==> src/rtl/ps2_keyboard_fsm_if.sv <==
// ---------------------------------------------------------------------------
// ps2_keyboard_fsm_if
//
// Bundles the PS/2 keyboard lines together with the decoded key output.
//
// Signals:
//   ps2_clk  - keyboard clock line. The receiver only reads it and never
//              drives it, so on the board it stays high-Z from our side.
//   ps2_data - keyboard data line. Read only, never driven by the receiver.
//   ascii    - ASCII code of the currently held key, produced by the receiver.
//
// Modports:
//   master - keyboard side: drives the PS/2 lines and observes ascii.
//   slave  - receiver side: reads the PS/2 lines and drives ascii.
// ---------------------------------------------------------------------------
interface ps2_keyboard_fsm_if;
    logic       ps2_clk;
    logic       ps2_data;
    logic [7:0] ascii;

    modport master (
        output ps2_clk,
        output ps2_data,
        input  ascii
    );

    modport slave (
        input  ps2_clk,
        input  ps2_data,
        output ascii
    );
endinterface

==> src/rtl/ps2_keyboard_fsm.sv <==
// ---------------------------------------------------------------------------
// ps2_keyboard_fsm
//
// PS/2 keyboard receiver and Set-2 scan-code decoder. Synchronises the
// keyboard lines into the clk domain, assembles 11-bit frames, checks them,
// tracks make/break/extended sequences and presents the ASCII code of the
// most recently pressed, still-held key as a registered level.
//
// Parameters:
//   IDLE_CODE - value on ascii while no key is held.
//   TIMEOUT   - clk cycles without a ps2_clk falling edge after which a
//               partially received frame is thrown away.
//
// Ports:
//   clk  - 50 MHz system clock; the only clock domain.
//   rst  - asynchronous reset, active low.
//   ps2  - interface (slave modport): ps2_clk / ps2_data read only,
//          ascii = held key's ASCII, IDLE_CODE when idle, 8'h00 when an
//          unmapped key is held.
// ---------------------------------------------------------------------------
module ps2_keyboard_fsm #(
    parameter logic [7:0]  IDLE_CODE = 8'h31,
    parameter int unsigned TIMEOUT   = 50000
) (
    input  logic               clk,
    input  logic               rst,
    ps2_keyboard_fsm_if.slave  ps2
);

    localparam int TW = $clog2(TIMEOUT + 1);

    typedef enum logic [2:0] {
        IDLE,
        HELD,
        BRK,
        EXT,
        EXT_BRK
    } state_t;

    logic          ps2_clk_s1, ps2_clk_s2, ps2_clk_s3;
    logic          ps2_data_s1, ps2_data_s2;
    logic          clk_fall;
    logic [3:0]    bit_cnt;
    logic [9:0]    shift_reg;
    logic [TW-1:0] timeout_cnt;
    logic          frame_ok;
    logic          byte_valid;
    logic [7:0]    rx_byte;

    state_t        state, state_next;
    logic [7:0]    held_code, held_code_next;
    logic          held_valid, held_valid_next;
    logic [7:0]    ascii_q, ascii_next;

    // Set-2 make code to ASCII. Letters come out as uppercase, Enter as CR,
    // everything else as 0 so the game can tell "some other key" from idle.
    function automatic logic [7:0] key_map(input logic [7:0] code);
        logic [7:0] result;
        case (code)
            8'h1C: result = 8'h41;
            8'h32: result = 8'h42;
            8'h21: result = 8'h43;
            8'h23: result = 8'h44;
            8'h24: result = 8'h45;
            8'h2B: result = 8'h46;
            8'h34: result = 8'h47;
            8'h33: result = 8'h48;
            8'h43: result = 8'h49;
            8'h3B: result = 8'h4A;
            8'h42: result = 8'h4B;
            8'h4B: result = 8'h4C;
            8'h3A: result = 8'h4D;
            8'h31: result = 8'h4E;
            8'h44: result = 8'h4F;
            8'h4D: result = 8'h50;
            8'h15: result = 8'h51;
            8'h2D: result = 8'h52;
            8'h1B: result = 8'h53;
            8'h2C: result = 8'h54;
            8'h3C: result = 8'h55;
            8'h2A: result = 8'h56;
            8'h1D: result = 8'h57;
            8'h22: result = 8'h58;
            8'h35: result = 8'h59;
            8'h1A: result = 8'h5A;
            8'h5A: result = 8'h0D;
            default: result = 8'h00;
        endcase
        return result;
    endfunction

    // The third clock-line register only exists to spot a 1->0 step of the
    // already synchronised keyboard clock.
    assign clk_fall = ps2_clk_s3 & ~ps2_clk_s2;

    // On the eleventh edge the shift register holds start in bit 0, data in
    // bits 8:1 and parity in bit 9; the stop bit is still on the data line.
    assign frame_ok = ~shift_reg[0] & ps2_data_s2 & (^shift_reg[9:1]);

    // Synchronisers, frame assembly and the stall timeout. A good frame
    // raises byte_valid for one cycle with the data byte in rx_byte; a bad
    // one just clears the assembly state so the decoder never sees it.
    // The timeout only runs while a frame is in progress.
    always_ff @(posedge clk or negedge rst) begin
        if (!rst) begin
            ps2_clk_s1  <= 1'b1;
            ps2_clk_s2  <= 1'b1;
            ps2_clk_s3  <= 1'b1;
            ps2_data_s1 <= 1'b1;
            ps2_data_s2 <= 1'b1;
            bit_cnt     <= '0;
            shift_reg   <= '0;
            timeout_cnt <= '0;
            byte_valid  <= 1'b0;
            rx_byte     <= '0;
        end else begin
            ps2_clk_s1  <= ps2.ps2_clk;
            ps2_clk_s2  <= ps2_clk_s1;
            ps2_clk_s3  <= ps2_clk_s2;
            ps2_data_s1 <= ps2.ps2_data;
            ps2_data_s2 <= ps2_data_s1;
            byte_valid  <= 1'b0;
            if (clk_fall) begin
                timeout_cnt <= '0;
                if (bit_cnt == 4'd10) begin
                    bit_cnt   <= '0;
                    shift_reg <= '0;
                    if (frame_ok) begin
                        byte_valid <= 1'b1;
                        rx_byte    <= shift_reg[8:1];
                    end
                end else begin
                    shift_reg <= {ps2_data_s2, shift_reg[9:1]};
                    bit_cnt   <= bit_cnt + 4'd1;
                end
            end else if (bit_cnt != 4'd0) begin
                if (timeout_cnt == TW'(TIMEOUT - 1)) begin
                    bit_cnt     <= '0;
                    shift_reg   <= '0;
                    timeout_cnt <= '0;
                end else begin
                    timeout_cnt <= timeout_cnt + 1'b1;
                end
            end
        end
    end

    // Decoder state register together with the remembered held key and the
    // registered ascii output.
    always_ff @(posedge clk or negedge rst) begin
        if (!rst) begin
            state      <= IDLE;
            held_code  <= '0;
            held_valid <= 1'b0;
            ascii_q    <= IDLE_CODE;
        end else begin
            state      <= state_next;
            held_code  <= held_code_next;
            held_valid <= held_valid_next;
            ascii_q    <= ascii_next;
        end
    end

    // Make/break decoding. held_valid tells prefix states whether to fall
    // back to HELD or IDLE once the sequence is consumed. Only a break of the
    // most recently made key releases it, so rollover leaves the newest key
    // on the output even when the older one is let go.
    always_comb begin
        state_next      = state;
        held_code_next  = held_code;
        held_valid_next = held_valid;
        ascii_next      = ascii_q;
        if (byte_valid) begin
            case (state)
                IDLE, HELD: begin
                    if (rx_byte == 8'hE0) begin
                        state_next = EXT;
                    end else if (rx_byte == 8'hF0) begin
                        state_next = BRK;
                    end else begin
                        state_next      = HELD;
                        held_code_next  = rx_byte;
                        held_valid_next = 1'b1;
                        ascii_next      = key_map(rx_byte);
                    end
                end
                BRK: begin
                    if (held_valid && (rx_byte == held_code)) begin
                        state_next      = IDLE;
                        held_valid_next = 1'b0;
                        ascii_next      = IDLE_CODE;
                    end else begin
                        state_next = held_valid ? HELD : IDLE;
                    end
                end
                EXT: begin
                    if (rx_byte == 8'hF0) begin
                        state_next = EXT_BRK;
                    end else begin
                        state_next = held_valid ? HELD : IDLE;
                    end
                end
                EXT_BRK: begin
                    state_next = held_valid ? HELD : IDLE;
                end
                default: begin
                    state_next = IDLE;
                end
            endcase
        end
    end

    assign ps2.ascii = ascii_q;

endmodule

==> src/flat_wrapper.sv <==
// flat-port wrapper written by rule: the top's interface ports become plain ports
module ps2_keyboard_fsm_flat 
#(
    parameter logic [7:0]  IDLE_CODE = 8'h31,
    parameter int unsigned TIMEOUT   = 50000
)
  (clk, rst, ps2_ps2_clk, ps2_ps2_data, ps2_ascii);
  ps2_keyboard_fsm_if ps2_i ();
  input  logic clk;
  input  logic rst;
  input wire logic [$bits(ps2_i.ps2_clk)-1:0] ps2_ps2_clk;
  input wire logic [$bits(ps2_i.ps2_data)-1:0] ps2_ps2_data;
  output wire logic [$bits(ps2_i.ascii)-1:0] ps2_ascii;
  assign ps2_i.ps2_clk = ps2_ps2_clk;
  assign ps2_i.ps2_data = ps2_ps2_data;
  assign ps2_ascii = ps2_i.ascii;
  ps2_keyboard_fsm #(.IDLE_CODE(IDLE_CODE), .TIMEOUT(TIMEOUT)) u_core (.clk(clk), .rst(rst), .ps2(ps2_i));
endmodule
==> config.mk <==
export PLATFORM = asap7
export DESIGN_NAME = ps2_keyboard_fsm_flat
export DESIGN_NICKNAME = d
export VERILOG_FILES = /design/src/rtl/ps2_keyboard_fsm_if.sv /design/src/rtl/ps2_keyboard_fsm.sv /design/src/flat_wrapper.sv
export SDC_FILE = /design/constraint.sdc
export NUM_CORES = 1
export LEC_CHECK = 0
export BUFFER_PORTS_ARGS = -buffer_cell BUFx2_ASAP7_75t_R
export CAP_MARGIN = 20
export CORE_MARGIN = 1
export CORE_UTILIZATION = 40
export CORNER = BC
export DETAILED_ROUTE_END_ITERATION = 8
export GPL_TIMING_DRIVEN = 1
export SLEW_MARGIN = 20
export SYNTH_ARGS = -nofsm -noshare
export SYNTH_HDL_FRONTEND = slang
export SYNTH_SLANG_ARGS = --single-unit
==> constraint.sdc <==
# times in ps, capacitances in fF
create_clock -name clk -period 550 [get_ports clk]
set_input_delay 27.5 -clock clk [delete_from_list [all_inputs] [get_ports clk]]
set_output_delay 27.5 -clock clk [all_outputs]
set_load 5 [all_outputs]
==> out/summary.txt, run 1 <==
io pins -> 12
DRT antenna net count -> 0
fraction of registers with async set/reset -> 1.00
Starting Density -> 0.409
max-cap viol count -> 0
final hold slack -> 3.00 ps
Setup crit start kind -> flip-flop
Syn. warnings -> 1
area grow syn2layout -> 11.8%
CTS sink count -> 63
clock latency on the worst-skew pair -> 46 ps
Pleak -> 28.6 nW
final setup margin -> 295 ps
clock network fraction of total power -> 0.246
crit-path cells -> NAND2x2 -> OR5x1 -> AO32x1 -> INVx1 -> OR3x1 -> AO32x2
syn avg cell area -> 0.150 um2
Syn Inst Count -> 357
Adder-Cell Fraction of Synth Area -> 0
fin crit share -> 0.464
Yosys cell types -> 39
CP bufs+invs -> 1
cell area after layout -> 59.7 um2
CP Capture Type -> flip-flop
number of CTS-inserted buffers -> 9
Worst Tran Pin Value -> 111 ps
GRT overflow -> 0
Vias -> 3501
root buffer cell -> BUFx4
PortBufs -> 10
final RePlAce weighted congestion -> 0.540
CP max stage delay -> 88 ps
clk slew on worst S/H paths -> 15 ps
# DRC -> 0
dpl hpwl -> 628 um
nets -> 430
# setup viols final -> 0
Flop pwr share -> 0.374
Max Fanout on Critical Path -> 17
Int Power -> 0.000339 W
combinational fraction of design power -> 0.380
crit path DAT -> 287 ps
Power Total -> 0.000550 W
wire per inst -> 1.77 um
switching power -> 0.000211 W
Die Width -> 13.6 um
Post-DP Area -> 57.5 um2
worst min path class -> in -> reg
fin crit period -> 255 ps
# Post-CTS Setup Buffers -> 0
FF+latch count, synth -> 63
Synth area leaders -> DFFASRHQNx1, OA21x2, AND3x1, NAND2x1, XOR2x2
drt pass-1 iters -> 4
Max H-tree Level -> 3
pin count of the biggest net entering global routing -> 36
Simple-Gate Fraction of Synth Area -> 0.196
PD cells -> 9220 nW/um2
xor and xnor area share after synthesis -> 0.0694
Final TNS setup -> 0 ps
Compound-Gate Fraction of Synth Area -> 0.222
crit-path leading delay family -> flip-flops
core area -> 130 um2
Routed WL -> 909 um
vias per inst -> 6.80
Final Hold Viols -> 0
critical path required time -> 581 ps
Synth area leader -> DFFASRHQNx1
post-synthesis cell area -> 53.4 um2
ratio of cells with drive above 1 in the final layout -> 0.271
GRT Util Overall -> 0.0636
n_diodes -> 0
first-pass GRT wire length -> 1510 um
Seq/Total Area, Yosys -> 0.447
# rows -> 42
vias in the first global route -> 3174
RSZ-0062 raised after global routing -> false
main combinational cell family by area after synthesis -> compound AO/OA/AOI/OAI gates
worst clock skew -> 3.15 ps
slowest stage cell on the critical path -> DFFASRHQNx1
status -> finished, final reports clean
DRT iter0 DRCs -> 81
max FFs per register -> 16
Sw Ratio -> 0.383
Die Area -> 184 um2
CTS max path bufs -> 2
Synth Flop Type -> DFFASRHQNx1
maximum clock rate -> 3.91 GHz
Pins Over Slew Limit -> 0
most frequent cells in the layout -> DFFASRHQNx1, TIEHIx1, INVx1, AND3x1, NAND2x1
Place WS -> 296 ps
Max-slew headroom -> 0.654
Max IR drop VDD -> 4.35 mV
TritonCTS clock tree -> done
Die Span Y -> 13.6 um
WS Path Type -> reg -> reg
top cell type's share of synthesized area -> 0.447
## Yosys cell counts, types with 4 or more instances
cell         number
AO221x1           4
AO22x1            5
OR4x1             9
XOR2x2           12
OR2x2             8
AND2x2           13
INVx1            32
AO21x1           14
OAI21x1          15
OAI22x1          10
BUFx2             9
AND3x1           25
OA21x2           22
NOR2x1            7
AOI21x1          10
AO32x2            4
DFFASRHQNx1      63
NAND2x1          24
BUFx3             6
OA211x2           9
XNOR2x2          10
OR3x1            18
## through the flow
stage | std cells | util
after floorplan | 419 | -
after global placement | 494 | 0.441
after detailed placement | 494 | 0.441
after CTS | 515 | 0.457
after global routing | 515 | 0.457
final | 515 | 0.457
## area by class of cell
type,instances,area (um2)
Fill cell,679,70.8
Multi-Input combinational cell,238,26.0
Sequential cell,63,23.9
Tie cell,64,2.80
Tap cell,84,2.45
Clock buffer,14,1.65
Inverter,34,1.52
Timing Repair Buffer,16,1.18
Clock inverter,2,0.146
## power by group through the flow
stage                     Clock, W  Sequential (W)  Combinational (W)
final                     0.000135        0.000206           0.000209
after detailed placement         0        0.000209           0.000208
after floorplan                  0        0.000194           0.000208
after global routing      0.000142        0.000209           0.000219
after global placement           0        0.000209           0.000207
after CTS                 0.000138        0.000206           0.000209
## metal layers
layer / GRT usage / wire (um) / vias to the layer above
M7: 0 / 0 / -
M6: 0 / 0 / 0
M5: 0.0169 / 15 / 0
M4: 0.0201 / 49 / 20
M3: 0.125 / 456 / 124
M2: 0.150 / 388 / 2038
M1: - / - / 1319
## worst min-delay path, delay by kind of cell
| family | cells | cell delay [ps] |
|---|---|---|
| buffers and inverters | 3 | 34 |
## cells by family after synthesis
logic type | count (synthesis)
AND/OR/NAND/NOR | 114
AO/OA/AOI/OAI | 101
flip-flops | 63
buffers and inverters | 54
XOR/XNOR | 23
other | 2
## final timing paths
| check | start | to | slack, ps | depth (start not counted) |
|---|---|---|---|---|
| worst max-delay path | u_core.rx_byte[0]$_DFFE_PN0P_ | u_core.ps2.ascii[2]$_DFFE_PN0P_ | 295 | 6 |
| worst min-delay path | ps2_ps2_clk | u_core.ps2_clk_s1$_DFF_PN1_ | 3 | 3 |
| worst max register to register | u_core.rx_byte[0]$_DFFE_PN0P_ | u_core.ps2.ascii[2]$_DFFE_PN0P_ | 295 | 6 |
| worst min register to register | u_core.ps2_data_s1$_DFF_PN1_ | u_core.ps2_data_s2$_DFF_PN1_ | 30 | 1 |
| max in group asynchronous | rst | u_core.ps2.ascii[4]$_DFFE_PN1P_ | 447 | 3 |
| min in group asynchronous | rst | u_core.timeout_cnt[13]$_DFFE_PN0P_ | 5 | 2 |
## timing repair
| item | 4_1_cts | 5_1_grt |
|---|---|---|
| endpoints found under the hold margin | 13 | 0 |
| endpoints found under the setup margin | 0 | 0 |
| hold buffers | 5 | 0 |
| gates resized for setup | 0 | 0 |
(Power assumes the default switching activity.)
==> run 2, diff against run 1 <==
clock period = 270 ps   (was 550 ps; I/O delays follow)
==> run 2 against run 1 <==
- highest routed layer unchanged
- die area unchanged
- global-route usage up 0.35 points
- worst hold slack gained 5.9 ps
==> out/summary.txt, run 2 (synthesized netlist as in run 1, its figures left out) <==
Max H-tree Level -> 3 (unchanged)
GRT Util Overall -> 0.0671 (was 0.0636)
ratio of cells with drive above 1 in the final layout -> 0.299 (was 0.271)
R2R Setup Slk -> 28 ps (was 295 ps)
fin crit period -> 242 ps (was 255 ps)
Max-slew headroom -> 0.669 (was 0.654)
switching power -> 0.000442 W (was 0.000211 W)
PD cells -> 19000 nW/um2 (was 9220 nW/um2)
RSZ-0062 raised after global routing -> false (unchanged)
Setup crit start kind -> flip-flop (unchanged)
Final TNS setup -> 0 ps (unchanged)
DRT iter0 DRCs -> 69 (was 81)
status -> finished, final reports clean (unchanged)
Starting Density -> 0.409 (unchanged)
DRT antenna net count -> 0 (unchanged)
worst clock skew -> 3.88 ps (was 3.15 ps)
most frequent cells in the layout -> DFFASRHQNx1, TIEHIx1, INVx1, AND3x1, NAND2x1 (unchanged)
Max Fanout on Critical Path -> 11 (was 17)
Worst Tran Pin Value -> 106 ps (was 111 ps)
TritonCTS clock tree -> done (unchanged)
WS Path Type -> reg -> reg (unchanged)
io pins -> 12 (unchanged)
Power Total -> 0.00116 W (was 0.000550 W)
maximum clock rate -> 4.13 GHz (was 3.91 GHz)
drt pass-1 iters -> 4 (unchanged)
core area -> 130 um2 (unchanged)
# setup viols final -> 0 (unchanged)
post-CTS sizing -> 0 (unchanged)
final RePlAce weighted congestion -> 0.542 (was 0.540)
wire per inst -> 1.75 um (was 1.77 um)
Pins Over Slew Limit -> 0 (unchanged)
clock network fraction of total power -> 0.261 (was 0.246)
Pleak -> 30.3 nW (was 28.6 nW)
# DRC -> 0 (unchanged)
final setup margin -> 28.0 ps (was 295 ps)
Die Area -> 184 um2 (unchanged)
Final Hold Viols -> 0 (unchanged)
CP bufs+invs -> 1 (unchanged)
CP max stage delay -> 71 ps (was 88 ps)
CTS sink count -> 63 (unchanged)
slowest stage cell on the critical path -> DFFASRHQNx1 (unchanged)
area grow syn2layout -> 14.7% (was 11.8%)
GRT overflow -> 0 (unchanged)
crit-path cells -> NAND2x1 -> OR5x1 -> AO32x1 -> INVx1 -> OR3x1 -> AO32x2 (was NAND2x2 -> OR5x1 -> AO32x1 -> INVx1 -> OR3x1 -> AO32x2)
Die Width -> 13.6 um (unchanged)
final hold slack -> 8.91 ps (was 3.00 ps)
n_diodes -> 0 (unchanged)
combinational fraction of design power -> 0.396 (was 0.380)
vias in the first global route -> 3258 (was 3174)
Critical Path Stages -> 6 (unchanged)
Int Power -> 0.000719 W (was 0.000339 W)
Max IR drop VDD -> 9.61 mV (was 4.35 mV)
worst reg-to-reg path cell count -> 6 (unchanged)
Die Span Y -> 13.6 um (unchanged)
vias per inst -> 6.57 (was 6.80)
max FFs per register -> 16 (unchanged)
# rows -> 42 (unchanged)
Place WS -> 31.4 ps (was 296 ps)
nets -> 447 (was 430)
clk slew on worst S/H paths -> 16 ps (was 15 ps)
max-cap viol count -> 0 (unchanged)
CTS max path bufs -> 2 (unchanged)
first-pass GRT wire length -> 1560 um (was 1510 um)
Vias -> 3497 (was 3501)
fin crit share -> 0.896 (was 0.464)
critical path required time -> 302 ps (was 581 ps)
root buffer cell -> BUFx4 (unchanged)
crit-path leading delay family -> simple AND/OR/NAND/NOR gates (was flip-flops)
PortBufs -> 10 (unchanged)
crit path DAT -> 274 ps (was 287 ps)
CP Capture Type -> flip-flop (unchanged)
worst min path class -> in -> async (was in -> reg)
number of CTS-inserted buffers -> 9 (unchanged)
dpl hpwl -> 659 um (was 628 um)
final core occ -> 0.469 (was 0.457)
Flop pwr share -> 0.344 (was 0.374)
pin count of the biggest net entering global routing -> 21 (was 36)
Sw Ratio -> 0.381 (was 0.383)
clock latency on the worst-skew pair -> 47 ps (was 46 ps)
Routed WL -> 932 um (was 909 um)
## run 2: path summary, 6_finish.rpt
path / startpoint / endpoint
setup / recovery: u_core.rx_byte[2]$_DFFE_PN0P_ / u_core.ps2.ascii[3]$_DFFE_PN0P_
hold / removal: rst / u_core.ps2.ascii[5]$_DFFE_PN1P_
setup reg to reg: u_core.rx_byte[2]$_DFFE_PN0P_ / u_core.ps2.ascii[3]$_DFFE_PN0P_
hold reg to reg: u_core.ps2_data_s1$_DFF_PN1_ / u_core.ps2_data_s2$_DFF_PN1_
max in group asynchronous: rst / u_core.bit_cnt[2]$_DFFE_PN0P_
min in group clk: ps2_ps2_data / u_core.ps2_data_s1$_DFF_PN1_
## run 2: stage by stage
stage | std cells | instance area (um2)
CTS | 532 | 61.2
global route | 532 | 61.2
finish | 532 | 61.2
detailed placement | 504 | 58.4
global placement | 504 | 58.4
floorplan | 419 | 56.1
## run 2: worst reg2reg max path, stage by stage, from the launching register on
cell,delay (ps)
DFFASRHQNx1,71
NAND2x1,15
OR5x1,47
AO32x1,29
INVx1,6
OR3x1,29
AO32x2,32
## run 2: area by class of cell
type / count / area (um2)
fill: 693 / 69.2
multi-input combinational: 238 / 26.0
sequential: 63 / 23.9
tie: 64 / 2.80
timing repair buffer: 33 / 2.57
tap: 84 / 2.45
clock buffer: 13 / 1.74
inverter: 34 / 1.52
clock inverter: 3 / 0.248
## run 2: what timing repair did
action	CTS	global route
setup buffers	0	0
hold endpoints to repair	23	0
hold buffers	12	0
## run 2: power by group through the flow
stage / Combinational, W / Sequential [W] / Clock [W]
3_5_place_dp: 0.000456 / 0.000406 / 0
4_1_cts: 0.000461 / 0.000400 / 0.000307
3_3_place_gp: 0.000453 / 0.000406 / 0
5_1_grt: 0.000480 / 0.000404 / 0.000320
6_report: 0.000459 / 0.000399 / 0.000302
2_1_floorplan: 0.000425 / 0.000395 / 0
## run 2: per-layer routing
layer / track usage / routed length, um / vias up
M1: - / - / 1353
M2: 0.164 / 409 / 2011
M3: 0.126 / 452 / 115
M4: 0.0157 / 46 / 18
M5: 0.0247 / 23 / 0
M6: 0 / 0 / 0
M7: 0 / 0 / -
==> run 3, diff against run 2 <==
RECOVER_POWER = 100   (was unset)
==> run 3 against run 2 <==
- sequential share of layout area is 0.12 points higher
- clock-buffer cell count stayed put
- core utilization is 0.15 points lower
- final area is 0.31% lower
- via count is 0.14% lower
- global-route usage stayed put
- routed wire length is 0.11% lower
- power is 1.0% lower
- flip-flop and latch count stayed put
- largest power group unchanged
- clock power hardly changed
- first-iteration DRC count is 20% higher
- critical path depth stayed put
==> out/summary.txt, run 3 (synthesized netlist as in run 1, its figures left out) <==
PortBufs -> 10 (unchanged)
pin count of the biggest net entering global routing -> 21 (unchanged)
RSZ-0062 raised after global routing -> false (unchanged)
worst clock skew -> 3.85 ps (was 3.88 ps)
CP Capture Type -> flip-flop (unchanged)
Int Power -> 0.000717 W (was 0.000719 W)
# rows -> 42 (unchanged)
Final Hold Viols -> 0 (unchanged)
core area -> 130 um2 (unchanged)
WS Path Type -> reg -> reg (unchanged)
final RePlAce weighted congestion -> 0.542 (unchanged)
DRT antenna net count -> 0 (unchanged)
fin crit share -> 0.887 (was 0.896)
Vias -> 3492 (was 3497)
GRT overflow -> 0 (unchanged)
combinational fraction of design power -> 0.390 (was 0.396)
Die Area -> 184 um2 (unchanged)
max-cap viol count -> 0 (unchanged)
Detail Route M4 WL -> 46 um (unchanged)
PD cells -> 18800 nW/um2 (was 19000 nW/um2)
Worst Tran Pin Value -> 119 ps (was 106 ps)
n_diodes -> 0 (unchanged)
Max IR drop VDD -> 9.13 mV (was 9.61 mV)
CTS max path bufs -> 2 (unchanged)
clock latency on the worst-skew pair -> 47 ps (about the same)
drt pass-1 iters -> 3 (was 4)
max FFs per register -> 16 (unchanged)
post-route insts no fill -> 532 (unchanged)
critical path required time -> 302 ps (about the same)
nets -> 447 (unchanged)
status -> finished, final reports clean (unchanged)
root buffer cell -> BUFx4 (unchanged)
Die Span Y -> 13.6 um (unchanged)
Pins Over Slew Limit -> 0 (unchanged)
vias per inst -> 6.56 (was 6.57)
Starting Density -> 0.409 (unchanged)
GRT Util Overall -> 0.0671 (unchanged)
# DRC -> 0 (unchanged)
maximum clock rate -> 4.18 GHz (was 4.13 GHz)
DRT iter0 DRCs -> 83 (was 69)
Flop pwr share -> 0.347 (was 0.344)
most frequent cells in the layout -> DFFASRHQNx1, TIEHIx1, INVx1, BUFx2 (was DFFASRHQNx1, TIEHIx1, INVx1, AND3x1, NAND2x1)
post-CTS sizing -> 0 (unchanged)
CTS sink count -> 63 (unchanged)
M3 wire length -> 455 um (was 452 um)
clock network fraction of total power -> 0.263 (was 0.261)
wire per inst -> 1.75 um (about the same)
io pins -> 12 (unchanged)
Sw Ratio -> 0.375 (was 0.381)
clk slew on worst S/H paths -> 16 ps (about the same)
Placed Cells -> 504 (unchanged)
crit path DAT -> 272 ps (was 274 ps)
Max-slew headroom -> 0.629 (was 0.669)
fin crit period -> 239 ps (was 242 ps)
Pleak -> 30.1 nW (was 30.3 nW)
Max Fanout on Critical Path -> 11 (unchanged)
area grow syn2layout -> 14.4% (was 14.7%)
vias in the first global route -> 3258 (unchanged)
ratio of cells with drive above 1 in the final layout -> 0.292 (was 0.299)
Max H-tree Level -> 3 (unchanged)
Routed WL -> 931 um (was 932 um)
first-pass GRT wire length -> 1560 um (unchanged)
switching power -> 0.000431 W (was 0.000442 W)
worst min path class -> in -> async (unchanged)
Final TNS setup -> 0 ps (unchanged)
M2 WL -> 407 um (was 409 um)
TritonCTS clock tree -> done (unchanged)
Die Width -> 13.6 um (unchanged)
number of CTS-inserted buffers -> 9 (unchanged)
# Post-CTS Setup Buffers -> 0 (unchanged)
Setup crit start kind -> flip-flop (unchanged)
# setup viols final -> 0 (unchanged)
dpl hpwl -> 659 um (unchanged)
## run 3: layout make-up
class                      instances  area (um2)
clock inverter                     3       0.248
clock buffer                      13        1.74
timing repair buffer              33        2.51
inverter                          34        1.50
sequential                        63        23.9
tie                               64        2.80
multi-input combinational        238        25.9
tap                               84        2.45
fill                             696        69.4
## run 3: critical path: stages (launching register included)
cell and delay [ps]:
DFFASRHQNx1 69, NAND2x1 14, OR5x1 47, AO32x1 28, INVx1 6, OR3x1 29, AO32x2 30
## run 3: path summary, 6_finish.rpt
path                                          startpoint                         endpoint  slack, ps  cells past startpoint
setup / recovery           u_core.rx_byte[2]$_DFFE_PN0P_  u_core.ps2.ascii[3]$_DFFE_PN0P_         31                      6
hold / removal                                       rst  u_core.ps2.ascii[5]$_DFFE_PN1P_          9                      4
setup reg to reg           u_core.rx_byte[2]$_DFFE_PN0P_  u_core.ps2.ascii[3]$_DFFE_PN0P_         31                      6
hold reg to reg             u_core.ps2_data_s1$_DFF_PN1_     u_core.ps2_data_s2$_DFF_PN1_         31                      1
max in group asynchronous                            rst    u_core.rx_byte[0]$_DFFE_PN0P_        202                      5
min in group clk                            ps2_ps2_data     u_core.ps2_data_s1$_DFF_PN1_         11                      5
## run 3: what timing repair did
item | in CTS | in global routing
endpoints found under the hold margin | 23 | 0
setup endpoints to repair | 0 | 0
hold buffers | 12 | 0
## run 3: layer usage
layer | vias up | share of wire | track usage
M7 | - | 0 | 0
M6 | 0 | 0 | 0
M5 | 0 | 0.025 | 0.0247
M2 | 2003 | 0.44 | 0.164
M4 | 22 | 0.049 | 0.0157
M3 | 114 | 0.49 | 0.126
M1 | 1353 | - | -
## run 3: stage by stage
step                 util  setup slack (ps)  instance area, um2  power [W]  hold slack [ps]
floorplan               -              66.4                56.1   0.000820            -12.3
global placement    0.448              35.2                58.4   0.000860             14.6
detailed placement  0.448              31.4                58.4   0.000862             14.6
CTS                 0.469              28.3                61.2    0.00117             8.41
global route        0.468              22.7                61.0    0.00119             8.32
finish              0.468              30.6                61.0    0.00115             8.58
## run 3: power by group through the flow
| stage | clock network, W | logic (W) | registers, W |
|---|---|---|---|
| 6_report | 0.000302 | 0.000448 | 0.000399 |
| 5_1_grt | 0.000320 | 0.000468 | 0.000404 |
| 4_1_cts | 0.000307 | 0.000461 | 0.000400 |
| 3_5_place_dp | 0 | 0.000456 | 0.000406 |
| 3_3_place_gp | 0 | 0.000453 | 0.000406 |
| 2_1_floorplan | 0 | 0.000425 | 0.000395 |
